==> config.mk <==
export PLATFORM = asap7
export DESIGN_NAME = elementwise_mult_scheduler
export DESIGN_NICKNAME = d
export VERILOG_FILES = /design/src/rtl/elementwise_mult_scheduler.sv
export SDC_FILE = /design/constraint.sdc
export NUM_CORES = 1
export LEC_CHECK = 0
export ABC_AREA = 1
export BUFFER_PORTS_ARGS = -buffer_cell BUFx3_ASAP7_75t_R
export CAP_MARGIN = 20
export CORE_ASPECT_RATIO = 0.8
export CORE_MARGIN = 0.5
export CORE_UTILIZATION = 55
export CORNER = WC
export DETAILED_ROUTE_END_ITERATION = 12
export PLACE_DENSITY = 0.81
export SLEW_MARGIN = 40
export SYNTH_ARGS = -nofsm -noshare
export SYNTH_HDL_FRONTEND = slang
export SYNTH_SLANG_ARGS = --single-unit
==> constraint.sdc <==
# times in ps, capacitances in fF
create_clock -name clk -period 1950 [get_ports clk]
set_input_delay 292.5 -clock clk [delete_from_list [all_inputs] [get_ports clk]]
set_output_delay 292.5 -clock clk [all_outputs]
set_load 2 [all_outputs]
==> src/rtl/elementwise_mult_scheduler.sv <==
// elementwise_mult_scheduler
// Shares one N x N unsigned multiplier between two vector requesters.
// A granted job's operand vectors are captured, multiplied one element per
// cycle, and the full product vector is held until the consumer takes it.

module elementwise_mult_scheduler #(
  parameter int N   = 8,
  parameter int LEN = 8
) (
  input  logic                 clk,
  input  logic                 rst_n,
  input  logic                 req0_valid,
  output logic                 req0_ready,
  input  logic [LEN*N-1:0]     req0_a,
  input  logic [LEN*N-1:0]     req0_b,
  input  logic                 req1_valid,
  output logic                 req1_ready,
  input  logic [LEN*N-1:0]     req1_a,
  input  logic [LEN*N-1:0]     req1_b,
  output logic                 res_valid,
  input  logic                 res_ready,
  output logic                 res_id,
  output logic [LEN*2*N-1:0]   res_data,
  output logic                 busy
);

  localparam int IW = (LEN > 1) ? $clog2(LEN) : 1;
  localparam logic [IW-1:0] LAST_IDX = IW'(LEN - 1);

  typedef enum logic [1:0] {
    IDLE = 2'd0,
    MUL  = 2'd1,
    DONE = 2'd2
  } state_t;

  state_t             state;
  logic [IW-1:0]      idx;
  logic               last_grant;
  logic               grant;
  logic               accept;
  logic [LEN*N-1:0]   sel_a;
  logic [LEN*N-1:0]   sel_b;
  logic [N-1:0]       a_reg   [LEN];
  logic [N-1:0]       b_reg   [LEN];
  logic [2*N-1:0]     res_mem [LEN];
  logic [N-1:0]       a_el;
  logic [N-1:0]       b_el;
  logic [2*N-1:0]     prod;

  // Round-robin pick: a lone requester always wins, contention goes to the
  // requester that did not win last time.
  always_comb begin
    grant = 1'b0;
    if (req0_valid && req1_valid) begin
      grant = ~last_grant;
    end else if (req1_valid) begin
      grant = 1'b1;
    end
  end

  // A job is only accepted in IDLE and never while reset is asserted, so
  // both readys read 0 during reset even with valids high.
  assign accept     = rst_n && (state == IDLE) && (req0_valid || req1_valid);
  assign req0_ready = accept && !grant;
  assign req1_ready = accept && grant;

  // Operand source for the capture at handshake.
  always_comb begin
    sel_a = req0_a;
    sel_b = req0_b;
    if (grant) begin
      sel_a = req1_a;
      sel_b = req1_b;
    end
  end

  // Single shared multiplier working on the current captured element pair,
  // widened first so the full 2N-bit product is kept.
  always_comb begin
    a_el = a_reg[idx];
    b_el = b_reg[idx];
    prod = {{N{1'b0}}, a_el} * {{N{1'b0}}, b_el};
  end

  // Present the per-element result registers as the packed output vector.
  for (genvar g = 0; g < LEN; g++) begin : g_pack
    assign res_data[g*2*N +: 2*N] = res_mem[g];
  end

  // Scheduler FSM: arbitration and capture in IDLE, element loop in MUL,
  // result hold in DONE until the consumer handshake.
  always_ff @(posedge clk or negedge rst_n) begin
    if (!rst_n) begin
      state      <= IDLE;
      idx        <= '0;
      res_valid  <= 1'b0;
      res_id     <= 1'b0;
      busy       <= 1'b0;
      last_grant <= 1'b1;
      for (int i = 0; i < LEN; i++) begin
        a_reg[i]   <= '0;
        b_reg[i]   <= '0;
        res_mem[i] <= '0;
      end
    end else begin
      case (state)
        IDLE: begin
          if (accept) begin
            for (int i = 0; i < LEN; i++) begin
              a_reg[i] <= sel_a[i*N +: N];
              b_reg[i] <= sel_b[i*N +: N];
            end
            res_id     <= grant;
            last_grant <= grant;
            idx        <= '0;
            busy       <= 1'b1;
            state      <= MUL;
          end
        end
        MUL: begin
          res_mem[idx] <= prod;
          if (idx == LAST_IDX) begin
            idx       <= '0;
            res_valid <= 1'b1;
            state     <= DONE;
          end else begin
            idx <= idx + 1'b1;
          end
        end
        DONE: begin
          if (res_ready) begin
            res_valid <= 1'b0;
            busy      <= 1'b0;
            state     <= IDLE;
          end
        end
        default: begin
          res_valid <= 1'b0;
          busy      <= 1'b0;
          idx       <= '0;
          state     <= IDLE;
        end
      endcase
    end
  end

endmodule

; ---- Word level (Yosys, flattened, before mapping)
; Cells that the tools add are included.
[op_classes]
add_sub_neg = 1
multipliers = 1
n_lt_le_gt_ge = 2
n_eq_ne = 6
n_mux = 25
bitwise = 5
n_reduce_logical = 14
[ops]
columns = op, count
row1 = bitwise mux 128 bit, 1
row2 = two-way mux 64 bit, 2
row3 = binary-select mux 8 bit (select 3 bit), 2
row4 = demux 16 bit (select 3 bit), 1
row5 = two-way mux 8 bit, 4
row6 = multiplier 8 x 8 -> 16 bit, 1
row7 = two-way mux 16 bit, 1
row8 = one-hot mux 3 bit (3 select lines), 1
row9 = AND reduction 3 bit, 3
row10 = logical AND 1 bit, 6
row11 = two-way mux 2 bit, 3
row12 = two-way mux 3 bit, 2
row13 = inequality test 2 bit (second input constant), 3
row14 = one-hot mux 1 bit (3 select lines), 2
row15 = one-hot mux 2 bit (3 select lines), 1
row16 = two-way mux 1 bit, 5
row17 = >= comparator 4 bit (second input constant), 1
row18 = < comparator 4 x 1 -> 1 bit (second input constant), 1
row19 = NOT 1 bit, 4
row20 = NOT 3 -> 4 bit, 1
row21 = AND reduction 2 bit, 2
row22 = adder 3 x 1 -> 3 bit (second input constant), 1
row23 = == test 3 bit (second input constant), 1
row24 = == test 2 x 1 -> 1 bit (second input constant), 1
row25 = 4 further kinds, 4
[totals]
regBits = 265
in_bits = 261
out_inout_bits = 133
wordCells = 84

; ---- Depth between registers and ports, before layout
[logic_depth]
depth_word = 6
ltp_mapped = 30

; ---- Worst setup path after synthesis
; Ideal clock, no wire load.
[synth_path]
path_type = flip-flop to flip-flop
from = reg idx[0]
to = reg res_mem (netlist bit res_data[111])
arrival_time_ps = 1178.2
t_required_ps = 1911.0
path_slack_ps = 732.8
path_stages_with_launch = 30
path_buffers = 4
cell_sequence = DFFASRHQNx1 > BUFx12f > INVx8 > BUFx6f > BUFx2 > AO21x1 > OA21x2 > OA21x2 > NOR2x1 > AO21x1 > BUFx2 > AND2x2 > FAx1 > INVx1 > FAx1 > INVx1 > FAx1 > INVx1 > FAx1 > OR2x2 > NAND2x1 > NOR2x1 > OA21x2 > NAND2x1 > AO21x1 > OR3x1 > NAND2x1 > AO21x1 > AOI21x1 > AOI21x1
[synth_via]
elab_chain_len = 6
[synth_lines]
columns = element, line
row1 = start: declaration, 37  ; logic [IW-1:0] idx;
row2 = start signal: assignment, 127  ; idx <= idx + 1'b1;
row3 = NOT 3 -> 4 bit (not written as such) (*), "80, 81, 121"
row4 = binary-select mux 8 bit (select 3 bit) (tied with other cells), 80  ; a_el = a_reg[idx];
row5 = two-way mux 8 bit (not written as such) (tied with other cells) (2 in series), 80
row6 = multiplier 8 x 8 -> 16 bit / demux 16 bit (select 3 bit) (equally long branches), "82, 121"
row7 = bitwise mux 128 bit (*), 121  ; res_mem[idx] <= prod;
row8 = end signal: indexed assignment, 121
row9 = end: declaration, 45  ; logic [2*N-1:0] res_mem [LEN];
; Every way passes the cells marked *; elsewhere a longest branch is shown, timed or not. The select of a mux whose other input is x is not followed.
; A chain may end at the register's enable or synchronous reset.

; ---- Final worst setup path
[layout_path]
from = reg idx[1]
to = reg res_mem (netlist bit res_data[47])
; Same word-level chain as after synthesis.

==> qor.txt <==
DRT Wirelength = 5.66 mm
Final nets = 2564
largest net degree at the start of global routing = 78
max reg flops = 128
Starting Density = 55.9%
CP required = 2034 ps
DPL Wire Length = 4.44 mm
diode count = 0
Seq/Total Area, Yosys = 43.4%
Setup TNS Final = 0 ps
Worst-Margin Slew = 194 ps
I/O Buffers = 393
final std cell area, no fill = 286 um^2
Root Driver = BUFx8
Reg clk slew, reported paths = 26 ps
Max-Cap Viols = 0
number of synthesis warnings = 1
CTS tree = done
M3 wire len = 2.65 mm
crit end category = flop
DP Area = 277 um^2
core region area = 414 um^2
Crit path buffers/inverters = 8
most common cell after layout, fill and taps aside = BUFx3
Tot GR Track Use = 14.5%
Synth Cell Area = 232 um^2
asr flop ratio synth = 100%
final slew viol count = 0
setup repair bufs after CTS = 0
Setup Viol. Count Final = 0
final core occ = 69.1%
layout cell share with drive strength beyond 1 = 30.2%
min cycle time layout = 1516 ps
Die Height = 19.4 um
post-synthesis simple-gate area fraction = 19.1%
CP startpoint kind = flop
routed vias/inst = 7.36
largest family of logic cells by synthesized area = compound AO/OA/AOI/OAI gates
maximum clock path buffer count = 3
cts repair resizes = 0
Main synth FF type = DFFASRHQNx1
compound-cell area share of the yosys netlist = 23.1%
gate count of the mapped netlist = 1656
CP Max Fanout = 21
number of synthesized register bits = 265
Largest stage delay, worst path = 117 ps
synth unique cells = 38
routed wl M4 = 961 um
vias in the first global route = 16100
routability congestion estimate = 0.612
Syn-to-layout area delta = 23.5%
Place WS = 450 ps
vias post-DR = 17800
adder-cell area share of the yosys netlist = 2.99%
outcome = finished, final reports clean
1st-iter DRT viols = 746
post-synthesis xor/xnor area fraction = 2.22%
Max Freq = 659 MHz
clock sinks = 265
CP top delay family = buffers and inverters
HP Class = reg2reg
CP Class = reg2reg
worst setup margin = 434 ps
clock latency on the worst-skew pair = 123 ps
DRC violations left = 0
full die area = 463 um^2
Final Hold Fails = 0
Mean Syn Cell Area = 0.140 um^2
first-pass GRT wire length = 8.60 mm
Worst Path Arrival = 1600 ps
DIE WIDTH = 23.9 um
Max transition margin = 39.4%
Post-DRT Antenna Nets = 0
H-Tree Level Count = 1
worst clock skew = 11.6 ps
commonest non-fill, non-tap cells in the layout = BUFx3 (407), INVx1 (267), DFFASRHQNx1 (265), TIEHIx1 (265), NOR2x1 (245)
I/O pin total = 394
CTS Buf Count = 16
routed length on M2 = 1.85 mm
final worst-path cycle share = 77.8%
hold_buf cts = 0
Critical-path top delay cell = DFFASRHQNx1
RSZ-0062 raised after global routing = false
total grt overflow = 0
DRT Pass-1 Iters = 5
row cnt = 67
WL per Instance = 2.34 um
## logic make-up after synthesis
logic type,count (synthesis)
buffers and inverters,384
XOR/XNOR,32
adder cells (fa/ha/maj),35
other,1
AO/OA/AOI/OAI,452
AND/OR/NAND/NOR,487
flip-flops,265
## metrics by stage
step                      hold WS, ps  instances
final                             102       2415
after detailed placement          102       2376
after floorplan                  99.0       1920
after CTS                         102       2404
after global routing              105       2415
after global placement            102       2363
## worst paths after layout
check | cells after the start | end | slack (ps) | startpoint
max | 30 | res_data[47]$_DFFE_PN0P_ | 434 | idx[1]$_DFFE_PN0P_
min | 2 | res_id$_DFFE_PN0P_ | 102 | res_id$_DFFE_PN0P_
max reg2reg | 30 | res_data[47]$_DFFE_PN0P_ | 434 | idx[1]$_DFFE_PN0P_
min reg2reg | 2 | res_id$_DFFE_PN0P_ | 102 | res_id$_DFFE_PN0P_
max in group asynchronous | 4 | res_data[100]$_DFFE_PN0P_ | 1582 | rst_n
min in group asynchronous | 1 | b_reg[7]$_DFFE_PN0P_ | 172 | rst_n
## synth_stat cells, types with 5 or more instances
| library cell | instances | area, um^2 |
|---|---|---|
| AND2x2 | 103 | 9.01 |
| AND3x1 | 19 | 1.66 |
| AO21x1 | 123 | 10.8 |
| AO221x1 | 135 | 19.7 |
| AOI21x1 | 81 | 9.45 |
| AOI221x1 | 8 | 1.63 |
| AOI22x1 | 5 | 0.729 |
| BUFx2 | 84 | 6.12 |
| BUFx3 | 6 | 0.525 |
| BUFx6f | 7 | 1.02 |
| DFFASRHQNx1 | 265 | 100 |
| FAx1 | 32 | 6.53 |
| INVx1 | 274 | 12.0 |
| INVx2 | 5 | 0.292 |
| NAND2x1 | 81 | 7.09 |
| NAND2x2 | 9 | 1.31 |
| NOR2x1 | 245 | 21.4 |
| NOR2x2 | 15 | 2.19 |
| OA21x2 | 38 | 3.88 |
| OAI21x1 | 51 | 5.95 |
| OR3x1 | 8 | 0.700 |
| XNOR2x2 | 13 | 2.08 |
| XOR2x2 | 19 | 3.05 |
## worst register-to-register path, delay by kind of cell, from the launching register on
family                   cells  stage delay [ps]
AO/OA/AOI/OAI                9              371
AND/OR/NAND/NOR              9              294
buffers and inverters        8              415
adder cells (fa/ha/maj)      4              280
flip-flops                   1              117
## layout make-up
class | instances | area (um^2)
fillers | 2068 | 128
multi-input cells | 1006 | 110
flip-flops and latches | 265 | 100
repair buffers | 436 | 41.1
inverters | 281 | 12.6
tie cells | 265 | 11.6
clock buffers | 23 | 5.95
well taps | 134 | 3.91
clock inverters | 5 | 0.714
## per-layer routing
metal  track usage, %  share of wire [%]  vias to the layer above
M4               4.64                 17                      266
M2               35.9                 33                     9402
M5               2.45                3.6                        0
M1                  -                  -                     6283
M3               28.3                 47                     1824
M6                  0                  0                        0
M7                  0                  0                        -
Power is not shown: default switching activity piles up to over one toggle a cycle in this logic, so the estimate is an artifact.
